==> config.mk <==
export PLATFORM = asap7
export DESIGN_NAME = pipelined_divider_flat
export DESIGN_NICKNAME = d
export VERILOG_FILES = /design/src/rtl/pipelined_divider_if.sv /design/src/rtl/pipelined_divider.sv /design/src/flat_wrapper.sv
export SDC_FILE = /design/constraint.sdc
export NUM_CORES = 1
export LEC_CHECK = 0
export ABC_CLOCK_PERIOD_IN_PS = 1160
export BUFFER_PORTS_ARGS = -buffer_cell BUFx2_ASAP7_75t_R
export CAP_MARGIN = 20
export CORE_MARGIN = 1.2
export CORE_UTILIZATION = 65
export CORNER = TC
export DETAILED_ROUTE_END_ITERATION = 10
export PLACE_DENSITY = 0.85
export SETUP_SLACK_MARGIN = 2.0
export SLEW_MARGIN = 20
export SYNTH_ARGS = -nofsm -noshare
export SYNTH_HDL_FRONTEND = slang
export SYNTH_SLANG_ARGS = --single-unit
export TNS_END_PERCENT = 10
==> constraint.sdc <==
# times in ps, capacitances in fF
create_clock -name clk -period 1160 [get_ports clk]
set_input_delay 58 -clock clk [delete_from_list [all_inputs] [get_ports clk]]
set_output_delay 58 -clock clk [all_outputs]
set_load 0.5 [all_outputs]
==> src/rtl/pipelined_divider_if.sv <==
`default_nettype none
// ============================================================================
// Module   : pipelined_divider_if
// Purpose  : Operation/result handshake bundle for the pipelined divider.
//            The master side offers operations and consumes results. The
//            slave side is the divider itself.
// Revision : 1.0 - initial release
// ============================================================================
interface pipelined_divider_if #(
  parameter int N     = 8,
  parameter int M     = 4,
  parameter int TAG_W = 4
);
  logic             flush;
  logic             in_valid;
  logic             in_ready;
  logic [N-1:0]     in_dividend;
  logic [M-1:0]     in_divisor;
  logic [TAG_W-1:0] in_tag;
  logic             out_valid;
  logic             out_ready;
  logic [N-1:0]     out_quotient;
  logic [M-1:0]     out_remainder;
  logic [TAG_W-1:0] out_tag;
  logic             out_dz;

  // Producer/consumer side
  modport master (
    output flush, in_valid, in_dividend, in_divisor, in_tag, out_ready,
    input  in_ready, out_valid, out_quotient, out_remainder, out_tag, out_dz
  );

  // Divider side
  modport slave (
    input  flush, in_valid, in_dividend, in_divisor, in_tag, out_ready,
    output in_ready, out_valid, out_quotient, out_remainder, out_tag, out_dz
  );
endinterface
`default_nettype wire

==> src/rtl/pipelined_divider.sv <==
`default_nettype none
// ============================================================================
// Module   : pipelined_divider
// Purpose  : Fully pipelined unsigned restoring divider. Stage 0 captures the
//            operands. Each of the following N/R stages resolves R quotient
//            bits, MSB first. The whole pipe stalls on output backpressure.
//            A sideband tag and a divide-by-zero flag travel with each op.
// Revision : 1.0 - initial release
// ============================================================================
module pipelined_divider #(
  parameter int N     = 8,
  parameter int M     = 4,
  parameter int R     = 1,
  parameter int TAG_W = 4
) (
  input  logic              clk,
  input  logic              rst,
  pipelined_divider_if.slave bus
);

  localparam int L = N / R;

  // Reject parameter combinations the datapath cannot support
  generate
    if ((N % R) != 0) begin : g_bad_r
      $error("pipelined_divider: R must divide N");
    end
    if (M > N) begin : g_bad_m
      $error("pipelined_divider: M must not exceed N");
    end
  endgenerate

  // One pipeline slot: partial remainder is one bit wider than the divisor
  // so the trial subtraction never overflows.
  typedef struct packed {
    logic             valid;
    logic [M:0]       rem;
    logic [N-1:0]     dvd;
    logic [N-1:0]     quo;
    logic [M-1:0]     dvs;
    logic [TAG_W-1:0] tag;
    logic             dz;
  } stage_t;

  // Slot 0 holds raw operands; slot L holds the finished result.
  stage_t stage_q [0:L];
  stage_t stage_d [0:L];

  logic stall;
  logic accept;

  // Resolve R quotient bits. With a zero divisor the compare always succeeds,
  // so the quotient fills with ones and the remainder ends up holding the
  // low dividend bits. That is exactly the divide-by-zero result.
  function automatic stage_t div_step(input stage_t s);
    stage_t o;
    o = s;
    for (int i = 0; i < R; i++) begin
      o.rem = {o.rem[M-1:0], o.dvd[N-1]};
      o.dvd = o.dvd << 1;
      o.quo = o.quo << 1;
      if (o.rem >= {1'b0, o.dvs}) begin
        o.rem    = o.rem - {1'b0, o.dvs};
        o.quo[0] = 1'b1;
      end
    end
    return o;
  endfunction

  assign stall       = stage_q[L].valid & ~bus.out_ready;
  assign accept      = bus.in_valid & ~stall;
  assign bus.in_ready = ~stall;

  // Next pipe contents: hold everything on stall, otherwise advance one slot;
  // flush kills every valid bit regardless of stall.
  always_comb begin
    for (int s = 0; s <= L; s++) begin
      stage_d[s] = stage_q[s];
    end
    if (!stall) begin
      stage_d[0].valid = accept;
      stage_d[0].rem   = '0;
      stage_d[0].dvd   = bus.in_dividend;
      stage_d[0].quo   = '0;
      stage_d[0].dvs   = bus.in_divisor;
      stage_d[0].tag   = bus.in_tag;
      stage_d[0].dz    = (bus.in_divisor == '0);
      for (int s = 1; s <= L; s++) begin
        stage_d[s] = div_step(stage_q[s-1]);
      end
    end
    if (bus.flush) begin
      for (int s = 0; s <= L; s++) begin
        stage_d[s].valid = 1'b0;
      end
    end
  end

  // Pipeline registers, cleared asynchronously
  always_ff @(posedge clk or posedge rst) begin
    if (rst) begin
      for (int s = 0; s <= L; s++) begin
        stage_q[s] <= '0;
      end
    end else begin
      for (int s = 0; s <= L; s++) begin
        stage_q[s] <= stage_d[s];
      end
    end
  end

  // Result fields are forced to zero whenever no result is presented
  assign bus.out_valid     = stage_q[L].valid;
  assign bus.out_quotient  = stage_q[L].valid ? stage_q[L].quo        : '0;
  assign bus.out_remainder = stage_q[L].valid ? stage_q[L].rem[M-1:0] : '0;
  assign bus.out_tag       = stage_q[L].valid ? stage_q[L].tag        : '0;
  assign bus.out_dz        = stage_q[L].valid & stage_q[L].dz;

endmodule
`default_nettype wire
==> src/flat_wrapper.sv <==
// flat-port wrapper written by rule: the top's interface ports become plain ports
module pipelined_divider_flat 
#(
  parameter int N     = 8,
  parameter int M     = 4,
  parameter int R     = 1,
  parameter int TAG_W = 4
)
  (clk, rst, bus_flush, bus_in_valid, bus_in_dividend, bus_in_divisor, bus_in_tag, bus_out_ready, bus_in_ready, bus_out_valid, bus_out_quotient, bus_out_remainder, bus_out_tag, bus_out_dz);
  pipelined_divider_if #(.N(N), .M(M), .TAG_W(TAG_W)) bus_i ();
  input  logic clk;
  input  logic rst;
  input wire logic [$bits(bus_i.flush)-1:0] bus_flush;
  input wire logic [$bits(bus_i.in_valid)-1:0] bus_in_valid;
  input wire logic [$bits(bus_i.in_dividend)-1:0] bus_in_dividend;
  input wire logic [$bits(bus_i.in_divisor)-1:0] bus_in_divisor;
  input wire logic [$bits(bus_i.in_tag)-1:0] bus_in_tag;
  input wire logic [$bits(bus_i.out_ready)-1:0] bus_out_ready;
  output wire logic [$bits(bus_i.in_ready)-1:0] bus_in_ready;
  output wire logic [$bits(bus_i.out_valid)-1:0] bus_out_valid;
  output wire logic [$bits(bus_i.out_quotient)-1:0] bus_out_quotient;
  output wire logic [$bits(bus_i.out_remainder)-1:0] bus_out_remainder;
  output wire logic [$bits(bus_i.out_tag)-1:0] bus_out_tag;
  output wire logic [$bits(bus_i.out_dz)-1:0] bus_out_dz;
  assign bus_i.flush = bus_flush;
  assign bus_i.in_valid = bus_in_valid;
  assign bus_i.in_dividend = bus_in_dividend;
  assign bus_i.in_divisor = bus_in_divisor;
  assign bus_i.in_tag = bus_in_tag;
  assign bus_i.out_ready = bus_out_ready;
  assign bus_in_ready = bus_i.in_ready;
  assign bus_out_valid = bus_i.out_valid;
  assign bus_out_quotient = bus_i.out_quotient;
  assign bus_out_remainder = bus_i.out_remainder;
  assign bus_out_tag = bus_i.out_tag;
  assign bus_out_dz = bus_i.out_dz;
  pipelined_divider #(.N(N), .M(M), .R(R), .TAG_W(TAG_W)) u_core (.clk(clk), .rst(rst), .bus(bus_i));
endmodule
=== Word-level counts from Yosys, hierarchy flattened ===
Index checks and enable logic that the tools add are counted.

* Register bits: 202
* Input bits: 21
* Output and inout bits: 19
* Word-level logic and storage cells: 112

* $add $sub $neg: 8
* Magnitude comparators: 8
* Eq/ne operators: 1
* Muxes and demuxes: 29
* Bitwise logic cells: 5
* Reductions and logical operators: 1

{| class="wikitable"
|+ Operator list
! kind !! count
|-
| $mux 279 || 1
|-
| $mux 5 || 8
|-
| $ge 5x4->1 || 7
|-
| $sub 5x4->5 || 7
|-
| $mux 1 || 17
|-
| $mux 4 || 2
|-
| $mux 8 || 1
|-
| $sub 1x4->5 || 1
|-
| $ge 1x4->1 || 1
|-
| $logic_not 4->1 || 1
|-
| $and 1x1->1 || 3
|-
| $ne 2x2->1 const B || 1
|-
| $not 1->1 || 2
|}

=== Logic depth before layout (Yosys ltp) ===
Gate-level depths: netlist of the first run.

* Depth after elaboration: 6
* Gate-level depth with buffers: 7
* Gate-level depth less buffers: 7

=== Worst setup path before layout of the first run ===
No wires, ideal clock.

* Kind: register to register
* From: reg u_core.stage_q[192] (netlist bit)
* To: reg u_core.stage_q[180] (netlist bit)
* Library setup time: 19.1 ps
* Arrival: 243.8 ps
* Data required time: 1140.9 ps
* Setup slack: 897.1 ps
* Cell stages (with the launch flop): 7
* Path buffers: 0
* Period minus slack after synthesis: 262.9 ps
* Cells stage by stage: DFFASRHQNx1 > INVx1 > AO22x1 > OA211x2 > OR3x2 > XOR2x2 > AO21x1

* Word-level cells in the longest chain between the ends: 2

{| class="wikitable"
|+ RTL lines
! item !! line !! source
|-
| start, declared || pipelined_divider.sv:46 || <nowiki>stage_t stage_q [0:L];</nowiki>
|-
| start signal, assigned by index || pipelined_divider.sv:107 || <nowiki>stage_q[s] <= stage_d[s];</nowiki>
|-
| $ge 5x4->1 || pipelined_divider.sv:62 || <nowiki>if (o.rem >= {1'b0, o.dvs}) begin</nowiki>
|-
| $mux 5 || pipelined_divider.sv:62 ||
|}

No other way between the ends.
A chain may end at the register's enable or synchronous reset.

=== Worst setup path after layout of the first run ===
* From: reg u_core.stage_q, in the netlist u_core.bus.out_valid
* To: reg u_core.stage_q[150] (netlist bit)

* Word-level cells in the longest chain between the ends: 1

{| class="wikitable"
|+ RTL lines
! item !! line !! source
|-
| $and 1x1->1 || pipelined_divider.sv:70 || <nowiki>assign stall = stage_q[L].valid & ~bus.out_ready;</nowiki>
|}

No other way between the ends.

==> results of run 1 <==
cell type report:
class | count | area (µm²)
clock buffers | 21 | 3.79
clock inverters | 10 | 1.47
tie cells | 187 | 8.18
fillers | 987 | 51.2
repair buffers | 63 | 5.55
inverters | 54 | 2.52
multi-input cells | 557 | 59.6
well taps | 106 | 3.09
flip-flops and latches | 187 | 70.9
logic make-up after synthesis:
| family | Yosys count | share of synthesized area |
|---|---|---|
| and+or+nand+nor | 295 | 0.200 |
| AOI/OAI and AO/OA | 232 | 0.200 |
| DFF | 187 | 0.520 |
| buffers and inverters | 98 | 0.0428 |
| xor gates and xnor gates | 23 | 0.0272 |
| adders and majority gates | 7 | 0.0105 |
| other | 1 | 0.000321 |
critical path: cells and delay by family, from the launching register on:
family,cells,cell delay (ps)
AOI/OAI and AO/OA,2,59
and+or+nand+nor,1,63
DFF,1,147
buffers and inverters,2,206
cell usage after synthesis, types with 7 or more instances:
library cell / n / area share
BUFx2: 31 / 0.017
OA21x2: 36 / 0.027
AO21x1: 40 / 0.026
AND2x2: 136 / 0.087
AOI211x1: 9 / 0.012
AO22x1: 7 / 0.0067
XNOR2x2: 20 / 0.024
AND4x1: 12 / 0.0090
NOR2x1: 39 / 0.025
NOR3x1: 11 / 0.013
AOI21x1: 97 / 0.083
OA211x2: 26 / 0.022
FAx1: 7 / 0.010
AND3x1: 21 / 0.013
NAND2x1: 62 / 0.040
DFFASRHQNx1: 187 / 0.52
INVx1: 51 / 0.016
BUFx3: 13 / 0.0083
flip-flops by register name, summed over array words and instances (netlist names):
signal and cells:
u_core.stage_q 186, u_core.bus.out_valid 1
what timing repair did:
action,CTS,global route
setup endpoints to repair,0,0
hold endpoints to repair,25,2
gates resized for setup,0,0
hold buffers,17,1
final timing paths:
check / startpoint / to / slack, ps / cells past startpoint
max reg2reg: u_core.bus.out_valid$_DFFE_PP0P_ / u_core.stage_q[150]$_DFFE_PP0N_ / 643 / 5
min reg2reg: u_core.stage_q[147]$_DFFE_PP0N_ / u_core.stage_q[117]$_DFFE_PP0N_ / 51 / 1
min: bus_in_dividend[3] / u_core.stage_q[268]$_DFFE_PP0N_ / 8 / 3
max in group asynchronous: rst / u_core.stage_q[160]$_DFFE_PP0N_ / 920 / 5
max: u_core.bus.out_valid$_DFFE_PP0P_ / u_core.stage_q[150]$_DFFE_PP0N_ / 643 / 5
min in group asynchronous: rst / u_core.stage_q[3]$_DFFE_PP0N_ / 13 / 3
power groups by stage:
stage,registers (mW),logic (mW),clock network (mW)
global route,0.217,0.129,0.151
global placement,0.218,0.119,0
detailed placement,0.219,0.121,0
floorplan,0.215,0.112,0
finish,0.215,0.123,0.144
CTS,0.215,0.122,0.145
metrics by stage:
stage / worst slack [ps] / cells
after floorplan: 591 / 1029
after global placement: 654 / 1134
after detailed placement: 651 / 1134
after CTS: 642 / 1182
after global routing: 626 / 1185
final: 643 / 1185
per-layer routing:
metal  track usage  vias up  wire [µm]
M7               0        -          0
M6               0        0          0
M5          0.0201        0         28
M4          0.0213       31        132
M3           0.196      323       1130
M2           0.196     4521        719
M1               -     3053          -
==> reports/metrics.cfg, run 1 <==
[pwr]
leakagePower_nw=105
finalPower_mw=0.482
power.density_nw_per_um2=3110
vdd_drop_max_mv=1.50
combPwrFrac=0.255
pwr-share-clk=0.299
p_int_mw=0.326
p_sw_frac=0.323
seqPwrFrac=0.446
p_sw_mw=0.156

[floorplanning]
core_area_um2=206
initial_core_util=0.661
chipHeight_um=16.9
die_w_um=16.9
ios=40
dieArea_um2=285
num_rows=53

[timing]
period_needed_ps=517
setup-tns-final_ps=0
setup_viol=0
finalCritPeriodShare=0.446
tightestPinTransition_ps=231
fin_skew_ps=5.93
drv_slew=0
hold_viol=0
slew-limit-headroom=0.278
rsz0062_at_grt=no
timing.fmax_ghz=1.93
hold_slack_ps=8.10

[synth]
avgSynthCellArea_um2=0.162
yosysSeqAreaShare=0.520
yosysWarnings=1
synth.cell_area_um2=136
yosys_most_used_dff=DFFASRHQNx1
async_flop_share=1.00
ys_types=34
synthCells=843
ys_seq_elements=187

[cts]
cts_buffers=17
cts_max_level=4
clock_sinks=187
cts_tree=done
clk_pin_slew_ps=20
clock_latency_ps=85
clockRootBuffer=BUFx4
clk_path_buf_depth=2
cts_setup_buffers=0

[global_routing]
grt_pass1_vias=7481
grt_start_max_net_pins=201
overflow=0
grt_pass1_wl_um=3420
grt_util_all_layers=0.0887

[worst_setup_path]
cpPeakStageDelay_ps=147
cp.arrival_ps=582
path_cells=NOR2x1 > INVx4 > BUFx3 > OA211x2 > AO21x1
slowest_stage=DFFASRHQNx1
worstPathRequired_ps=1224
start_kind=flip-flop
crit_fanout=87
crit_path_end_kind=flip-flop
critical_path_class=reg2reg

[place]
place.port_buffers=39
gp_congestion=0.529
dpl-instance-area_um2=148
place_hpwl_um=1320

[route]
detail-route-antenna-nets=0
routedWlPerCell_um=1.70
remaining_drc_errors=0
vias_per_cell=6.69
firstDrtPassIters=4
drt_wl_total_um=2010
drtIter0Drc=274
vias=7928

[run_status]
status=finished, final reports clean

[layout]
syn2layout_area_growth_pct=13.7
final_cell_mix=DFFASRHQNx1 (187), TIEHIx1 (187), AND2x2 (136), AOI21x1 (97), NAND2x1 (62)
nets=1095
fin_util=0.752
antennaDiodeCount=0
drive_gt1_frac=0.310
postLayoutCellArea_um2=155

[job]
maxCapViolCount=0

[hold_path]
hold_class=in2reg

Power figures use the tool's default switching activity.
==> run 2: changes to the inputs <==
- ABC_CLOCK_PERIOD_IN_PS: 1160 -> 515
- CORE_UTILIZATION: 65 -> 62
- PLACE_DENSITY: 0.85 -> 0.82
- clock period: 1160 -> 515 ps (I/O delays scaled with it)
==> run 2 against run 1 <==
Net effect:
- the flow now finishes with violations (hold timing)
- worst setup slack worse by 480 ps
- global-route usage down 0.23 points
- flip-flop and latch count unchanged
- non-clock buffer count up 44
- sequential share of layout area down 1.4 points
- critical endpoint is now u_core.stage_q[248]$_DFFE_PP0N_
- design area up 3.1%
- via count up 2.2%
- cell count up 4.0%
- critical path depth up 1
- first-iteration DRC count up 18%
- sequential power up 120%
- routed wire length up 1.5%
==> reports/metrics.cfg, run 2 (synthesis results as in run 1) <==
[run_status]
status=finished, violations left
violations=hold timing

[timing]
tightestPinTransition_ps=281  ; +49.8 ps
hold_viol=9  ; +9
drv_slew=0  ; unchanged
finalCritPeriodShare=0.676  ; +0.230
hold_slack_ps=-13.7  ; -21.8 ps
period_needed_ps=348  ; -169 ps
setup_viol=0  ; unchanged
timing.fmax_ghz=2.87  ; +49%
fin_skew_ps=6.40  ; +0.464 ps
setup-tns-final_ps=0  ; unchanged
slew-limit-headroom=0.123  ; -0.156
rsz0062_at_grt=no

[place]
place.port_buffers=39  ; unchanged
dpl-instance-area_um2=148  ; +0.33%
place_hpwl_um=1240  ; -6.3%
gp_congestion=0.522  ; -1.2%

[cts]
cts_buffers=17  ; unchanged
cts_tree=done
clk_pin_slew_ps=19  ; about the same
cts_hold_buf=58  ; +41
cts_max_level=4  ; unchanged
cts_setup_buffers=0  ; unchanged
cts_resized=0  ; unchanged
clk_path_buf_depth=2  ; unchanged
clock_sinks=187  ; unchanged
clock_latency_ps=86  ; about the same
clockRootBuffer=BUFx4

[worst_setup_path]
worstPathRequired_ps=581  ; -644 ps
reg2reg_slack_ps=167  ; -476 ps
crit_path_end_kind=flip-flop
critical_path_class=reg2reg
cp.arrival_ps=414  ; -168 ps
start_kind=flip-flop
crit_fanout=107  ; +23%

[floorplanning]
chipHeight_um=17.2  ; +2.0%
core_area_um2=215  ; +4.2%
num_rows=54  ; +1.9%
dieArea_um2=297  ; +4.1%
die_w_um=17.2  ; +2.0%
ios=40  ; unchanged
initial_core_util=0.634  ; -0.0265

[route]
vias=8106  ; +2.2%
drt_wl_total_um=2040  ; +1.5%
remaining_drc_errors=0  ; unchanged
routedWlPerCell_um=1.66  ; -2.4%
vias_per_cell=6.58  ; -1.7%
detail-route-antenna-nets=0  ; unchanged
drtIter0Drc=323  ; +18%
firstDrtPassIters=4  ; unchanged

[layout]
fillers=1007  ; +2.0%
multiInputGateArea_um2=59.6  ; unchanged
final_cell_mix=DFFASRHQNx1 (187), TIEHIx1 (187), AND2x2 (136), BUFx2 (99), AOI21x1 (97)
final-seq-area_um2=70.9  ; unchanged
drive_gt1_frac=0.337  ; +0.0276
largest_reg_flops=186  ; unchanged
postLayoutCellArea_um2=160  ; +3.1%
top_register=u_core.stage_q
antennaDiodeCount=0  ; unchanged
nets=1139  ; +4.0%
syn2layout_area_growth_pct=17.3

[pwr]
power.density_nw_per_um2=6910  ; +120%
leakagePower_nw=111  ; +6.0%
vdd_drop_max_mv=3.49  ; +130%

[global_routing]
grt_start_max_net_pins=201  ; unchanged
overflow=0  ; unchanged
grt_pass1_vias=7827  ; +4.6%
grt_util_all_layers=0.0864  ; -0.00232
grt_pass1_wl_um=3540  ; +3.7%

[job]
maxCapViolCount=0  ; unchanged

[hold_path]
hold_class=in2async

-- run 2: layout make-up --
cell class              count  area share
clock buffers              19      0.0228
clock inverters            13      0.0169
inverters                  54      0.0159
multi-input cells         557       0.373
flip-flops and latches    187       0.443
well taps                 108      0.0197
tie cells                 187      0.0511
repair buffers            107      0.0580
-- run 2: critical path, stage by stage (launching register included) --
cell and delay [ps]:
DFFASRHQNx1 63, NOR2x1 27, BUFx10 49, BUFx24 59, OR5x1 58, BUFx2 24, OAI21x1 8
-- run 2: stage by stage --
stage	setup slack (ps)	power (mW)	std cells	utilization	hold WS [ps]
2_1_floorplan	242	0.736	1029	-	33.6
3_3_place_gp	209	0.757	1138	0.689	50.4
3_5_place_dp	201	0.763	1138	0.689	50.6
4_1_cts	166	1.11	1228	0.738	6.12
5_1_grt	154	1.14	1232	0.744	4.73
6_report	167	1.11	1232	0.744	-13.7
-- run 2: metal layers --
| layer | vias to the layer above | GRT usage | routed length [µm] | part of all wire |
|---|---|---|---|---|
| M6 | 0 | 0 | 0 | 0 |
| M1 | 3141 | - | - | - |
| M4 | 29 | 0.0242 | 112 | 0.055 |
| M7 | - | 0 | 0 | 0 |
| M3 | 302 | 0.192 | 1160 | 0.57 |
| M2 | 4634 | 0.189 | 745 | 0.37 |
| M5 | 0 | 0.0147 | 25 | 0.012 |
-- run 2: worst paths after layout --
| kind | from | cells after the start | to |
|---|---|---|---|
| worst max-delay path | u_core.bus.out_valid$_DFFE_PP0P_ | 6 | u_core.stage_q[248]$_DFFE_PP0N_ |
| worst min-delay path | rst | 4 | u_core.stage_q[33]$_DFFE_PP0N_ |
| worst max register to register | u_core.bus.out_valid$_DFFE_PP0P_ | 6 | u_core.stage_q[248]$_DFFE_PP0N_ |
| worst min register to register | u_core.stage_q[45]$_DFFE_PP0N_ | 1 | u_core.stage_q[15]$_DFFE_PP0N_ |
| max in group asynchronous | rst | 5 | u_core.stage_q[115]$_DFFE_PP0N_ |
| min in group clk | bus_in_dividend[0] | 5 | u_core.stage_q[265]$_DFFE_PP0N_ |
-- run 2: power breakdown --
part / switching (mW) / leakage (nW) / internal (mW)
Sequential: 0.0615 / 32.4 / 0.420
Combinational: 0.126 / 71.6 / 0.155
Clock: 0.179 / 7.31 / 0.164
Total: 0.367 / 111 / 0.739
==> run 3: changes to the inputs <==
- ABC_CLOCK_PERIOD_IN_PS: 515 -> 340
- clock period: 515 -> 340 ps (I/O delays scaled with it)
==> run 3 against run 2 <==
Net effect:
- the flow now finishes without violations
- sequential power increased by 51%
- hold slack improved by 20 ps
- combinational power increased by 53%
- flip-flop and latch count unchanged
- worst setup slack got worse by 150 ps
- non-clock buffer count increased by 32
- critical path depth increased by 1
- fmax increased by 6.6%
- clock power increased by 58%
- sequential share of layout area decreased by 0.87 points
- first-iteration DRC count decreased by 41%
- global-route usage increased by 0.26 points
- largest power group unchanged
==> reports/metrics.cfg, run 3 (synthesis results as in run 1) <==
[run_status]
status=finished, final reports clean

[layout]
final_cell_mix=DFFASRHQNx1 (187), TIEHIx1 (187), AND2x2 (136), BUFx2 (118), AOI21x1 (97)
antennaDiodeCount=0  ; unchanged
fin_util=0.759  ; +0.0150
fillers=949  ; -5.8%
final_cells=1264  ; +2.6%
syn2layout_area_growth_pct=19.7
top_register=u_core.stage_q
drive_gt1_frac=0.356  ; +0.0192
largest_reg_flops=186  ; unchanged
nets=1171  ; +2.8%

[floorplanning]
initial_core_util=0.634  ; unchanged
ios=40  ; unchanged
die_w_um=17.2  ; unchanged
core_area_um2=215  ; unchanged
dieArea_um2=297  ; unchanged
chipHeight_um=17.2  ; unchanged
num_rows=54  ; unchanged

[worst_setup_path]
r2r-end=u_core.stage_q[248]$_DFFE_PP0N_
reg2reg_slack_ps=13  ; -154 ps
rr_startpoint=u_core.bus.out_valid$_DFFE_PP0P_
cp.arrival_ps=394  ; -20 ps
critical_path_class=reg2reg
rr_worst_depth=7  ; +1
crit_fanout=76  ; -29%
start_kind=flip-flop
crit_path_end_kind=flip-flop
worstPathRequired_ps=407  ; -173 ps

[place]
dp_cells=1148  ; +0.88%
place_ws_ps=69.2  ; -131 ps
place_hpwl_um=1290  ; +3.8%
place.port_buffers=39  ; unchanged
gp_congestion=0.519  ; -0.67%

[cts]
cts_max_level=4  ; unchanged
clk_pin_slew_ps=18  ; about the same
clock_latency_ps=85  ; about the same
clockRootBuffer=BUFx4
cts_buffers=17  ; unchanged
cts_tree=done
clock_sinks=187  ; unchanged
clk_path_buf_depth=2  ; unchanged

[pwr]
combPwrFrac=0.254  ; about the same
power.density_nw_per_um2=10400  ; +51%
leakagePower_nw=117  ; +4.6%
vdd_drop_max_mv=5.53  ; +59%
finalPower_mw=1.70  ; +54%
p_int_mw=1.15  ; +55%
pwr-share-clk=0.318  ; +0.009
p_sw_mw=0.557  ; +52%
p_sw_frac=0.327  ; -0.00433
seqPwrFrac=0.428  ; -0.008

[global_routing]
overflow=0  ; unchanged
grt_pass1_wl_um=3600  ; +1.5%
grt_start_max_net_pins=201  ; unchanged
grt_util_all_layers=0.0890  ; +0.00255
grt_pass1_vias=7845  ; +0.23%

[route]
drt_wl_total_um=2120  ; +3.8%
routedWlPerCell_um=1.67  ; +1.1%
vias=8285  ; +2.2%
detail-route-antenna-nets=0  ; unchanged
drtIter0Drc=189  ; -41%
remaining_drc_errors=0  ; unchanged
vias_per_cell=6.55  ; -0.38%
firstDrtPassIters=4  ; unchanged

[timing]
tightestPinTransition_ps=103  ; -177 ps
hold_viol=0  ; -9
rsz0062_at_grt=no
timing.fmax_ghz=3.06  ; +6.6%
setup_viol=0  ; unchanged
setup-tns-final_ps=0  ; unchanged
timing.final.ws_setup_ps=13.5  ; -154 ps
period_needed_ps=327  ; -21.5 ps
slew-limit-headroom=0.677  ; +0.555
finalCritPeriodShare=0.960  ; +0.285
drv_slew=0  ; unchanged
fin_skew_ps=6.44  ; +0.0438 ps

[hold_path]
holdCritStartpoint=bus_flush
hold_class=in2reg
worstHoldEndpoint=u_core.stage_q[123]$_DFFE_PP0P_
hold_depth=5

[job]
maxCapViolCount=0  ; unchanged

-- run 3: layout make-up --
| cell class | instances | area [µm²] | area share |
|---|---|---|---|
| tap | 108 | 3.15 | 0.0193 |
| sequential | 187 | 70.9 | 0.434 |
| clock buffer | 20 | 3.98 | 0.0244 |
| multi-input combinational | 557 | 59.7 | 0.366 |
| tie | 187 | 8.18 | 0.0501 |
| inverter | 54 | 2.54 | 0.0155 |
| clock inverter | 12 | 2.43 | 0.0149 |
| timing repair buffer | 139 | 12.4 | 0.0758 |
-- run 3: critical path, cell delays in order, from the launching register on --
cell,delay [ps]
DFFASRHQNx1,68
NOR2x2,25
BUFx24,37
BUFx24,40
OR5x1,54
BUFx2,22
OAI21x1,7
BUFx2,22
-- run 3: how the worst max path moves through the flow --
stage                                       endpoint                              from  cells past startpoint
global placement     u_core.stage_q[180]$_DFFE_PP0N_   u_core.stage_q[192]$_DFFE_PP0N_                      6
detailed placement   u_core.stage_q[180]$_DFFE_PP0N_   u_core.stage_q[192]$_DFFE_PP0N_                      6
finish               u_core.stage_q[248]$_DFFE_PP0N_  u_core.bus.out_valid$_DFFE_PP0P_                      7
floorplan           u_core.bus.out_valid$_DFFE_PP0P_                               rst                      1
global route         u_core.stage_q[248]$_DFFE_PP0N_  u_core.bus.out_valid$_DFFE_PP0P_                      7
CTS                  u_core.stage_q[248]$_DFFE_PP0N_  u_core.bus.out_valid$_DFFE_PP0P_                      6
-- run 3: through the flow --
step | hold slack [ps] | cell area, µm²
floorplan | 24.9 | 145
global placement | 41.5 | 150
detailed placement | 41.7 | 150
CTS | 0.743 | 162
global route | 3.88 | 163
finish | 6.33 | 163
-- run 3: metal layers --
layer  vias to the layer above  wire [µm]  track usage
M4                          31        138       0.0219
M1                        3206          -            -
M6                           0          0            0
M2                        4723        765        0.199
M7                           -          0            0
M5                           0         28       0.0174
M3                         325       1180        0.195
-- run 3: power by group through the flow --
stage / registers, mW / clock network (mW) / logic, mW
2_1_floorplan: 0.733 / 0 / 0.383
3_3_place_gp: 0.740 / 0 / 0.407
3_5_place_dp: 0.743 / 0 / 0.414
4_1_cts: 0.730 / 0.543 / 0.429
5_1_grt: 0.737 / 0.562 / 0.455
6_report: 0.729 / 0.541 / 0.432
-- run 3: timing repair --
action / CTS / global route
hold buffers: 77 / 2
setup buffers: 0 / 1
hold endpoints to repair: 84 / 2
resized for setup: 0 / 1
endpoints found under the setup margin: 0 / 3
